<file path="src/rtl/button_bank.sv">
`default_nettype none
// ============================================================================
//  Module      : button_bank
//  Description : N-channel pushbutton conditioner. Each channel synchronises,
//                debounces and classifies its key into press / click /
//                long-press / auto-repeat / release events.
//  Revision    : 1.0 - initial release
// ============================================================================
module button_bank #(
    parameter int N            = 4,
    parameter bit ACTIVE_LOW   = 1'b1,
    parameter int DEBOUNCE_CYC = 500_000,
    parameter int HOLD_CYC     = 25_000_000,
    parameter int REPEAT_CYC   = 10_000_000
) (
    input  logic         clk,
    input  logic         rst_n,
    input  logic [N-1:0] raw,
    output logic [N-1:0] pressed,
    output logic [N-1:0] press,
    output logic [N-1:0] click,
    output logic [N-1:0] long_start,
    output logic [N-1:0] held,
    output logic [N-1:0] repeat_evt,
    output logic [N-1:0] release_evt,
    output logic [N-1:0] step
);

    localparam int c_DW   = $clog2(DEBOUNCE_CYC + 1);
    localparam int c_TMAX = (HOLD_CYC > REPEAT_CYC) ? HOLD_CYC : REPEAT_CYC;
    localparam int c_TW   = $clog2(c_TMAX + 1);

    localparam logic [c_DW-1:0] c_DEB_LAST  = c_DW'(DEBOUNCE_CYC - 1);
    localparam logic [c_DW-1:0] c_DEB_ZERO  = '0;
    localparam logic [c_DW-1:0] c_DEB_ONE   = c_DW'(1);
    localparam logic [c_TW-1:0] c_HOLD_LAST = c_TW'(HOLD_CYC - 1);
    localparam logic [c_TW-1:0] c_REP_LAST  = c_TW'(REPEAT_CYC - 1);
    localparam logic [c_TW-1:0] c_T_ZERO    = '0;
    localparam logic [c_TW-1:0] c_T_ONE     = c_TW'(1);

    typedef enum logic [1:0] {
        S_IDLE  = 2'd0,
        S_PRESS = 2'd1,
        S_HOLD  = 2'd2
    } state_t;

    if (DEBOUNCE_CYC < 1) begin : g_chk_deb
        $error("button_bank: DEBOUNCE_CYC must be >= 1");
    end
    if (HOLD_CYC < 2) begin : g_chk_hold
        $error("button_bank: HOLD_CYC must be >= 2");
    end
    if (REPEAT_CYC < 1) begin : g_chk_rep
        $error("button_bank: REPEAT_CYC must be >= 1");
    end

    // Normalise polarity so everything downstream treats 1 as "pressed".
    logic [N-1:0] w_p;
    assign w_p = ACTIVE_LOW ? ~raw : raw;

    for (genvar gi = 0; gi < N; gi++) begin : g_ch
        logic            r_s1;
        logic            r_s2;
        logic            r_pressed;
        logic [c_DW-1:0] r_dcnt;
        logic            w_diff;
        logic            w_flip;
        logic            w_rise;
        logic            w_fall;

        state_t          r_state;
        logic [c_TW-1:0] r_tcnt;
        logic            r_press;
        logic            r_click;
        logic            r_long;
        logic            r_held;
        logic            r_rep;
        logic            r_rel;

        always_ff @(posedge clk or negedge rst_n) begin
            if (!rst_n) begin
                r_s1 <= 1'b0;
                r_s2 <= 1'b0;
            end else begin
                r_s1 <= w_p[gi];
                r_s2 <= r_s1;
            end
        end

        // The toggle decision is shared combinationally with the event FSM so
        // that press/release events land on the same edge as the level change.
        assign w_diff = r_s2 ^ r_pressed;
        assign w_flip = w_diff && (r_dcnt == c_DEB_LAST);
        assign w_rise = w_flip && r_s2;
        assign w_fall = w_flip && !r_s2;

        always_ff @(posedge clk or negedge rst_n) begin
            if (!rst_n) begin
                r_pressed <= 1'b0;
                r_dcnt    <= c_DEB_ZERO;
            end else if (!w_diff) begin
                r_dcnt    <= c_DEB_ZERO;
            end else if (w_flip) begin
                r_pressed <= ~r_pressed;
                r_dcnt    <= c_DEB_ZERO;
            end else begin
                r_dcnt    <= r_dcnt + c_DEB_ONE;
            end
        end

        always_ff @(posedge clk or negedge rst_n) begin
            if (!rst_n) begin
                r_state <= S_IDLE;
                r_tcnt  <= c_T_ZERO;
                r_press <= 1'b0;
                r_click <= 1'b0;
                r_long  <= 1'b0;
                r_held  <= 1'b0;
                r_rep   <= 1'b0;
                r_rel   <= 1'b0;
            end else begin
                r_press <= 1'b0;
                r_click <= 1'b0;
                r_long  <= 1'b0;
                r_rep   <= 1'b0;
                r_rel   <= 1'b0;
                case (r_state)
                    S_IDLE: begin
                        if (w_rise) begin
                            r_press <= 1'b1;
                            r_tcnt  <= c_T_ZERO;
                            r_state <= S_PRESS;
                        end
                    end
                    S_PRESS: begin
                        // A release on the threshold cycle is still a click.
                        if (w_fall) begin
                            r_click <= 1'b1;
                            r_rel   <= 1'b1;
                            r_tcnt  <= c_T_ZERO;
                            r_state <= S_IDLE;
                        end else if (r_tcnt == c_HOLD_LAST) begin
                            r_long  <= 1'b1;
                            r_held  <= 1'b1;
                            r_tcnt  <= c_T_ZERO;
                            r_state <= S_HOLD;
                        end else begin
                            r_tcnt  <= r_tcnt + c_T_ONE;
                        end
                    end
                    S_HOLD: begin
                        if (w_fall) begin
                            r_rel   <= 1'b1;
                            r_held  <= 1'b0;
                            r_tcnt  <= c_T_ZERO;
                            r_state <= S_IDLE;
                        end else if (r_tcnt == c_REP_LAST) begin
                            r_rep   <= 1'b1;
                            r_tcnt  <= c_T_ZERO;
                        end else begin
                            r_tcnt  <= r_tcnt + c_T_ONE;
                        end
                    end
                    default: begin
                        r_held  <= 1'b0;
                        r_tcnt  <= c_T_ZERO;
                        r_state <= S_IDLE;
                    end
                endcase
            end
        end

        assign pressed[gi]     = r_pressed;
        assign press[gi]       = r_press;
        assign click[gi]       = r_click;
        assign long_start[gi]  = r_long;
        assign held[gi]        = r_held;
        assign repeat_evt[gi]  = r_rep;
        assign release_evt[gi] = r_rel;
        assign step[gi]        = r_press | r_rep;
    end

endmodule
`default_nettype wire

</file>
<file path="config.mk">
export PLATFORM = ihp-sg13g2
export DESIGN_NAME = button_bank
export DESIGN_NICKNAME = d
export VERILOG_FILES = /design/src/rtl/button_bank.sv
export SDC_FILE = /design/constraint.sdc
export NUM_CORES = 1
export LEC_CHECK = 0
export ABC_AREA = 0
export BUFFER_PORTS_ARGS = -buffer_cell sg13g2_buf_2
export CAP_MARGIN = 20
export CELL_PAD_IN_SITES_DETAIL_PLACEMENT = 0
export CELL_PAD_IN_SITES_GLOBAL_PLACEMENT = 1
export CORE_UTILIZATION = 25
export DETAILED_ROUTE_END_ITERATION = 6
export GPL_ROUTABILITY_DRIVEN = 0
export PLACE_DENSITY_LB_ADDON = 0.1
export SLEW_MARGIN = 20
export SYNTH_ARGS = -nofsm -noshare
export SYNTH_HDL_FRONTEND = slang
export SYNTH_SLANG_ARGS = --single-unit
</file>
<file path="constraint.sdc">
create_clock -name clk -period 1.51 [get_ports clk]
set_input_delay 0.302 -clock clk [delete_from_list [all_inputs] [get_ports clk]]
set_output_delay 0.302 -clock clk [all_outputs]
set_load 0.005 [all_outputs]
</file>
# Word level (Yosys, flattened, before mapping)
# Index checks and enable logic that the tools add are counted.
[totals]
register_bits = 220
input_bits = 6
out_inout_bits = 32
word_cells = 261
[op_classes]
n_reduce_logical = 36
addsub = 8
n_bitwise = 17
eq_ne = 40
muxes = 112
[ops]
columns = ["op", "n"]
rows = [
  ["2-to-1 mux 25 bit", 20],
  ["one-hot mux 25 bit (3 select lines)", 4],
  ["2-to-1 mux 19 bit", 8],
  ["adder 25 x 1 -> 25 bit, second input constant", 4],
  ["equality test 25 x 24 -> 1 bit, second input constant", 4],
  ["equality test 25 bit, second input constant", 4],
  ["adder 19 x 1 -> 19 bit, second input constant", 4],
  ["equality test 19 bit, second input constant", 4],
  ["2-to-1 mux 1 bit", 56],
  ["2-to-1 mux 2 bit", 16],
  ["inequality test 2 bit, second input constant", 16],
  ["one-hot mux 2 bit (3 select lines)", 4],
  ["AND reduction 4 bit", 4],
  ["logical AND 1 bit", 12],
  ["inequality test 3 bit, second input constant", 4],
  ["one-hot mux 1 bit (3 select lines)", 4],
  ["AND reduction 3 bit", 4],
  ["equality test 2 x 1 -> 1 bit, second input constant", 4],
  ["equality test 2 bit, second input constant", 4],
  ["zero test 2 bit", 4],
  ["NOT 1 bit", 8],
  ["AND reduction 2 bit", 4],
  ["OR reduction 2 bit", 4],
  ["zero test 1 bit", 4],
  ["other kinds (3)", 9],
]

# Depth between registers and ports, before layout
# Gate-level depths: netlist of the first run.
[logic_depth]
ltp_word = 5
ltp_mapped = 10
depth_no_buf = 6

# Worst setup path before layout of the first run
# OpenSTA, ideal clock, no wires.
[synth_path]
path_type = "reg-to-reg"
startpoint = "reg g_ch[1].r_dcnt[1]"
endpoint = "reg g_ch[1].r_tcnt[14]"
setup_time_ns = 0.127
slack_ns = 0.121
synth_period_minus_slack_ns = 1.389
required_time_ns = 1.383
stages_incl_launch_ff = 11
path_buffers = 4
t_arrival_ns = 1.262
cell_sequence = "dfrbpq_1 and4_1 buf_2 nand4_1 or4_1 buf_4 and2_1 buf_4 buf_8 o21ai_1 a21oi_1"
[synth_between]
elab_chain_cells = 5
word_cells_on_any_way = 8
cone_classes = "eq/ne: 2; mux: 3; reduce/logical: 3"
[synth_lines]
columns = ["item", "line_no", "source"]
rows = [
  ["start: declaration", "65", "logic [c_DW-1:0] r_dcnt;"],
  ["start signal: assignment", "100", "r_dcnt <= c_DEB_ZERO;"],
  ["start signal: assignment", "102", "r_dcnt <= c_DEB_ZERO;"],
  ["start signal: assignment", "105", "r_dcnt <= c_DEB_ZERO;"],
  ["equality test 19 bit (*)", "93", "assign w_flip = w_diff && (r_dcnt == c_DEB_LAST);"],
  ["logical AND 1 bit (*)", "93", ""],
  ["logical AND 1 bit", "95", "assign w_fall = w_flip && !r_s2;"],
  ["2-to-1 mux 25 bit (on tied branches)", "152, 137", ""],
  ["one-hot mux 25 bit (3 select lines)", "127", "case (r_state)"],
  ["end signal: assignment", "131", "r_tcnt <= c_T_ZERO;"],
  ["end signal: assignment", "155", "r_tcnt <= c_T_ZERO;"],
  ["end signal: assignment", "159", "r_tcnt <= c_T_ZERO;"],
  ["end: declaration", "72", "logic [c_TW-1:0] r_tcnt;"],
]
# Mark *: on every way between the ends. The rest lies on a longest branch, timed or not.
# A chain may end at the register's enable or synchronous reset.

# Worst setup path after layout of the first run
[layout_path]
startpoint = "reg g_ch[1].r_tcnt[19]"
endpoint = "reg g_ch[1].r_tcnt[10]"
[layout_between]
elab_chain_cells = 4
word_cells_on_any_way = 7
cone_classes = "eq/ne: 2; mux: 5"
[layout_lines]
columns = ["item", "line_no", "source"]
rows = [
  ["start signal: assignment", "114", "r_tcnt <= c_T_ZERO;"],
  ["start signal: assignment", "131", ""],
  ["start signal: assignment", "140", "r_tcnt <= c_T_ZERO;"],
  ["equality test 25 x 24 -> 1 bit / equality test 25 bit (equally long branches)", "157, 142", ""],
  ["2-to-1 mux 25 bit (on tied branches)", "157, 142", ""],
  ["2-to-1 mux 25 bit (on tied branches)", "152, 137", ""],
  ["one-hot mux 25 bit (3 select lines) (*)", "127", ""],
]
# Marked as above.

==> metrics, run 1 <==
biggest area contributors in the synthesized netlist dfrbpq_1 (49%), nor2_1 (5.1%), xnor2_1 (4.4%); Max Transition Viols Final 0; maximum operating frequency 0.6859 GHz; cell count after synthesis approximately 1300; type of the tightest min-delay check in2reg; Leakage Power a little under 4000 nW; endpoint kind of the worst setup timing path flop; Biggest register g_ch.r_tcnt; RSZ-0062 raised after global routing true; final setup violation count 0; Inserted Diodes 0; fill cell count 5783; number of non-filler instances in the completed layout ~1500; Hold Path Origin raw[3]; number of register bits inferred by synthesis 220; Maximum Capacitance Violations 0; number of optimization iterations in the first detailed-route pass 4; cts hold-fix bufs 0; cell type with the largest total area after synthesis dfrbpq_1; max reg flops 100; overall overflow remaining after global route 0; root buffer cell buf_16; final wirelength ~41000 um; layout cell share with drive strength beyond 1 12.01%; status finished, final reports clean; dominant synthesized flop cell dfrbpq_1; maximum fanout encountered on the critical timing path 7; final setup skew slightly below 0.008 ns; part of the Yosys area used for sequential elements 49.48%; pins over their fanout limit 0; final period demand of the worst path 1.458 ns; Final period util a little under 100%; number of levels in the clock H-tree 2; Core Region about 86000 um^2; detailed placement HPWL 30320 um; mean routed wirelength per cell 27.78 um; standard-cell row count 77; CTS Buf Count 33; Yosys Warn Count 1; CTS tree built; hold violation total from the final report 0; Placed Cells incl. Taps 1431; power density of the placed cells 536.0 nW/um^2; number of I/O pins 38; DRC errors left 0; commonest cells in the synthesized netlist dfrbpq_1 (220), nor2_1 (154), buf_1 (87), nand2_1 (85), o21ai_1 (75); area growth from synthesis to layout 12.46%; Die Area 109000 um^2; Post-layout nets 1489; classification of the worst setup path reg2reg; worst-case vdd ir drop 11.77 mV; post-placement worst setup slack -0.02216 ns; worst setup path startpoint g_ch[1].r_tcnt[19]$_DFFE_PN0P_; synthesized area approximately 22000 um^2; Sinks on Clock Net 220; Max Buffers Root-to-Sink 3; remaining number of nets flagged by the antenna check after routing 0; Avg Vias per Cell roughly 6.2; Vert. Die Dim 330.2 um; Clk Latency, worst-skew pair 0.26 ns; total of buffers placed on input and output ports 37; Worst EP required 1.65 ns; first-iteration detailed-routing DRC count 266; die width 330.2 um; initial antenna violation count 0; Least-Margin Pin Slew about 0.33 ns; number of global-route vias before repair approximately 9900; share of the synthesized area in the top cell type between 40% and 50%; startpoint types flop; Tot GR Track Use 4.976%; number of distinct library cell variants in the gate-level netlist after synthesis 35; Avg Inst Size Synth 16.33 um^2; largest net degree at the start of global routing 9; tapcell count 0; via count of the routed design 9258; most numerous cell in the Yosys netlist dfrbpq_1; CP Data Arrival Time 1.60 ns; wire length of the first global-routing pass 65020 um; Slew Limit Headroom 86.86%; worst setup slack after layout 0.05213 ns; r2r startpoint g_ch[1].r_tcnt[19]$_DFFE_PN0P_; clock slew at reported path FFs 0.03 ns; largest registers g_ch.r_tcnt x100, g_ch.r_dcnt x76, g_ch.r_state x8; effective utilization at floorplan about a quarter; synthesized net count 1340
==> per-layer routing <==
layer	wire length (um)	GRT usage [%]	share of wire, %	up-vias
Metal5	0	0	0	-
Metal4	266	0	0.65	0
Metal2	21620	11.58	53	4201
Metal3	19290	8.563	47	43
Metal1	-	-	-	5014
==> worst max-delay path: stages (launching register included) <==
cell and delay, ns:
dfrbpq_1 0.18, buf_1 0.14, nor2b_1 0.15, and4_1 0.21, nand4_1 0.18, buf_1 0.12
a21o_1 0.13, a21oi_2 0.16, nor2_1 0.08
==> final cells by class <==
| class | count | area [um^2] | area share (%) |
|---|---|---|---|
| Timing Repair Buffer | 241 | 2183 | 8.911 |
| Clock buffer | 33 | 1497 | 6.111 |
| Inverter | 43 | 234.1 | 0.9556 |
| Sequential cell | 220 | 10780 | 44.00 |
| Clock inverter | 1 | 10.89 | 0.04444 |
| Multi-Input combinational cell | 944 | 9792 | 39.98 |
==> report_power, final <==
| part | total (W) | internal [W] | switching (W) |
|---|---|---|---|
| sequential | 0.00794 | 0.00792 | 0.0000151 |
| clock | 0.00499 | 0.00319 | 0.00180 |
| combinational | 0.000199 | 0.0000680 | 0.000131 |
==> stage by stage <==
step / utilization [%] / setup TNS (ns) / cell area, um^2 / total power [W] / hold WS (ns)
after floorplan: - / 0 / 21780 / 0.008059 / 0.1836
after global placement: 26.40 / -0.07178 / 22650 / 0.008214 / 0.1857
after detailed placement: 26.41 / -0.02216 / 22660 / 0.008212 / 0.1842
after CTS: 28.19 / 0 / 24180 / 0.01328 / 0.09494
after global routing: 28.55 / -0.05024 / 24490 / 0.01350 / 0.08349
final: 28.55 / 0 / 24490 / 0.01313 / 0.1450
==> cells in the final DEF (no fill, tap or decap), types with 10 or more instances in the layout <==
cell type	Yosys	routed
a21o_1	22	21
buf_16	0	33
nand3b_1	12	12
nand3_1	63	63
buf_8	6	13
nor4_1	33	24
buf_2	25	62
nor2_1	154	153
nand2b_1	25	25
buf_1	87	151
xor2_1	52	52
and4_1	23	21
nor2b_1	16	16
or4_1	14	13
or3_1	21	21
o21ai_1	75	75
and3_1	10	10
a21oi_1	57	56
or2_1	26	23
nand2_1	85	84
dfrbpq_1	220	220
and2_1	44	43
nand4_1	59	59
nor3_1	48	44
xnor2_1	66	66
nor4_2	9	18
inv_1	43	43
buf_4	9	15
nor3_2	6	10
==> repair_timing <==
item,4_1_cts,5_1_grt
gates resized for setup,0,33
setup buffers,2,15
pin swaps,1,21
cloned,0,0
endpoints found under the hold margin,0,0
setup endpoints to repair,2,79
==> logic make-up after synthesis <==
kind of cell / after synthesis / synth area share, %
AO/OA/AOI/OAI: 168 / 7.647
XOR/XNOR: 118 / 7.864
multiplexers: 3 / 0.2499
flip-flops: 220 / 49.48
buffers and inverters: 170 / 6.265
AND/OR/NAND/NOR: 655 / 28.49
==> worst paths after layout <==
kind | endpoint | slack, ns | depth (start not counted)
hold reg to reg | g_ch[3].r_s2$_DFF_PN0_ | 0.19 | 0
setup reg to reg | g_ch[1].r_tcnt[10]$_DFFE_PN0P_ | 0.05 | 8
setup / recovery | g_ch[1].r_tcnt[10]$_DFFE_PN0P_ | 0.05 | 8
max in group asynchronous | g_ch[0].r_tcnt[23]$_DFFE_PN0P_ | 0.60 | 5
hold / removal | g_ch[3].r_s1$_DFF_PN0_ | 0.15 | 2
min in group asynchronous | g_ch[2].r_dcnt[3]$_DFF_PN0_ | 0.35 | 1
No activity file was read; power rests on OpenSTA's default activity.
==> run 2, diff against run 1 <==
--- a/config.mk
+++ b/config.mk
@@ -11,8 +11,8 @@
 export CELL_PAD_IN_SITES_DETAIL_PLACEMENT = 0
 export CELL_PAD_IN_SITES_GLOBAL_PLACEMENT = 1
 export CORE_UTILIZATION = 25
+export CTS_CLUSTER_DIAMETER = 60
 export DETAILED_ROUTE_END_ITERATION = 6
-export GPL_ROUTABILITY_DRIVEN = 0
 export PLACE_DENSITY_LB_ADDON = 0.1
 export SLEW_MARGIN = 20
 export SYNTH_ARGS = -nofsm -noshare
==> constraint.sdc (replaced) <==
create_clock -name clk -period 1.82 [get_ports clk]
set_input_delay 0.364 -clock clk [delete_from_list [all_inputs] [get_ports clk]]
set_output_delay 0.364 -clock clk [all_outputs]
set_load 0.005 [all_outputs]
==> run 2 against run 1 <==
Compared with the run above:
- via count down 1.4%
- setup slack better by 0.13 ns
- critical path type unchanged
- clock power rose by 42%
- largest cell class unchanged
==> metrics, run 2 (same netlist as run 1, synthesis figures left out) <==
Worst EP required 1.97 ns (+0.32 ns); effective utilization at floorplan 25.39% (unchanged); worst-case vdd ir drop 7.876 mV (-33%); final core utilization 29.07% (+0.51 points); Max Buffers Root-to-Sink 3 (unchanged); largest registers g_ch.r_tcnt x100, g_ch.r_dcnt x76, g_ch.r_state x8; cts hold-fix bufs 0 (unchanged); Final period util 89.76% (-6.8 points); number of levels in the clock H-tree 3 (+1); commonest non-fill, non-tap cells in the layout dfrbpq_1 (220), nor2_1 (154), buf_1 (91); final estimated routing congestion in global placement between 0.4 and 0.5; root buffer cell buf_16; Core Region 85780 um^2 (unchanged); tapcell count 0 (unchanged); pins over their fanout limit 0 (unchanged); Clk Latency, worst-skew pair 0.28 ns (+0.02 ns); Vert. Die Dim 330.2 um (unchanged); wire length of the first global-routing pass 65900 um (+1.4%); total of buffers placed on input and output ports 37 (unchanged); final setup violation count 0 (unchanged); Sinks on Clock Net 220 (unchanged); Least-Margin Pin Slew 0.3653 ns (+0.03577 ns); overall overflow remaining after global route 0 (unchanged); setup slack on the worst flop-to-flop path 0.19 ns (+0.13 ns); Max Transition Viols Final 0 (unchanged); first-iteration detailed-routing DRC count 292 (+9.8%); Tot GR Track Use 5.084% (+0.11 points); number of global-route vias before repair 9785 (-1.4%); initial antenna violation count 0 (unchanged); Slew Limit Headroom 85.43% (-1.4 points); Hold Path Origin raw[3]; status finished, final reports clean; fill cell count 5748 (-0.61%); sink of the worst hold path g_ch[3].r_s1$_DFF_PN0_; max reg flops 100 (unchanged); footprint of the multi-input gates 9638 um^2 (-1.6%); delay contributed by the slowest stage of the critical path 0.23 ns (+0.02 ns); CTS Buf Count 51 (+55%); mean routed wirelength per cell 28.45 um (+2.4%); layout cell share with drive strength beyond 1 11.98% (-0.030 points); Post-layout nets 1419 (-4.7%); number of I/O pins 38 (unchanged); maximum operating frequency 0.6121 GHz (-11%); Hold Crit Depth 2 (unchanged); Leakage Power 3926 nW (-0.17%); maximum fanout encountered on the critical timing path 8 (+1); area growth from synthesis to layout 14.48%; Biggest register g_ch.r_tcnt; startpoint types flop; number of optimization iterations in the first detailed-route pass 4 (unchanged); power density of the placed cells 554.8 nW/um^2 (+3.5%); DRC errors left 0 (unchanged); Maximum Capacitance Violations 0 (unchanged); CTS tree built; clock slew at reported path FFs 0.02 ns (about the same); cell depth of the worst flop-to-flop path 8 (unchanged); RSZ-0062 raised after global routing false; cell-by-cell listing of the critical path and4_1 > nand4_1 > buf_2 > or4_1 > and2_1 > buf_1 > a21oi_2 > nor2_1; classification of the worst setup path reg2reg; type of the tightest min-delay check in2reg; endpoint kind of the worst setup timing path flop; final wirelength 41080 um (-0.23%); final period demand of the worst path 1.634 ns (+0.1758 ns); hold violation total from the final report 0 (unchanged); remaining number of nets flagged by the antenna check after routing 0 (unchanged); leading cell type in the layout, fill and taps excluded dfrbpq_1; standard-cell row count 77 (unchanged); detailed placement HPWL 30200 um (-0.39%); reg-to-reg critical path endpoint g_ch[1].r_tcnt[10]$_DFFE_PN0P_; die width 330.2 um (unchanged); final setup skew 0.006595 ns (-0.001131 ns); FF+latch area 10780 um^2 (unchanged); Die Area 109000 um^2 (unchanged); Inserted Diodes 0 (unchanged); Avg Vias per Cell 6.323 (+1.2%); largest net degree at the start of global routing 9 (unchanged); via count of the routed design 9131 (-1.4%); CP Data Arrival Time 1.78 ns (+0.18 ns); accumulated negative setup slack 0 ns (unchanged); r2r startpoint g_ch[1].r_dcnt[0]$_DFF_PN0_; cell with the biggest individual delay on the critical path and4_1
[run 2: cell types whose count changed in the layout (fill, tap and decap cells not counted), moves of 4 or more]
| cell | previous run | this run |
|---|---|---|
| nor4_1 | 24 | 33 |
| nor3_1 | 44 | 48 |
| nor3_2 | 10 | 6 |
| buf_16 | 33 | 61 |
| buf_8 | 13 | 7 |
| buf_2 | 62 | 58 |
| buf_1 | 151 | 91 |
| nor4_2 | 18 | 9 |
| buf_4 | 15 | 1 |
| inv_2 | 0 | 11 |
| inv_4 | 1 | 5 |
[run 2: worst max-delay path by stage]
stage,startpoint,to,slack [ns]
after floorplan,g_ch[1].r_dcnt[1]$_DFF_PN0_,g_ch[1].r_tcnt[14]$_DFFE_PN0P_,0.43
after global placement,g_ch[1].r_tcnt[2]$_DFFE_PN0P_,g_ch[1].r_tcnt[19]$_DFFE_PN0P_,0.07
after detailed placement,g_ch[1].r_tcnt[2]$_DFFE_PN0P_,g_ch[1].r_tcnt[20]$_DFFE_PN0P_,0.08
after CTS,g_ch[1].r_tcnt[2]$_DFFE_PN0P_,g_ch[1].r_tcnt[20]$_DFFE_PN0P_,0.06
after global routing,g_ch[1].r_dcnt[0]$_DFF_PN0_,g_ch[1].r_tcnt[7]$_DFFE_PN0P_,0.003
final,g_ch[1].r_dcnt[0]$_DFF_PN0_,g_ch[1].r_tcnt[10]$_DFFE_PN0P_,0.19
[run 2: routing by layer]
metal / routed length, um / vias to the layer above / GRT usage [%]
Metal5: 0 / - / 0
Metal2: 21740 / 4178 / 11.97
Metal4: 276 / 0 / 0
Metal3: 19070 / 35 / 8.634
Metal1: - / 4918 / -
[run 2: stage by stage]
| stage | power (W) | cells | area (um^2) | worst slack (ns) | hold WS (ns) |
|---|---|---|---|---|---|
| after detailed placement | 0.006794 | 1355 | 21870 | 0.07950 | 0.1842 |
| after global placement | 0.006796 | 1355 | 21870 | 0.07132 | 0.1856 |
| after floorplan | 0.006686 | 1334 | 21780 | 0.4313 | 0.1836 |
| final | 0.01383 | 1444 | 24930 | 0.1863 | 0.1904 |
| after global routing | 0.01420 | 1444 | 24930 | 0.003181 | 0.1132 |
| after CTS | 0.01395 | 1439 | 24890 | 0.06154 | 0.1301 |
[run 2: cell type report]
class	instances	area share (%)
Sequential cell	220	43.22
Multi-Input combinational cell	944	38.66
Clock buffer	65	11.48
Timing Repair Buffer	153	5.101
Inverter	43	0.9387
Clock inverter	19	0.6040
[run 2: power breakdown]
part	switching, W	internal (W)	total [W]
Sequential	0.0000174	0.00658	0.00660
Combinational	0.000101	0.0000409	0.000142
Clock	0.00202	0.00508	0.00710
[run 2: what timing repair did]
action,4_1_cts,5_1_grt
setup buffers,0,5
setup endpoints to repair,0,17
gates resized for setup,0,0
[run 2: critical path, delay by kind of cell (launching register included)]
kind	cells	cell delay, ns
buf+inv	2	0.32
flops	1	0.22
compound gates	1	0.20
simple gates	5	0.76
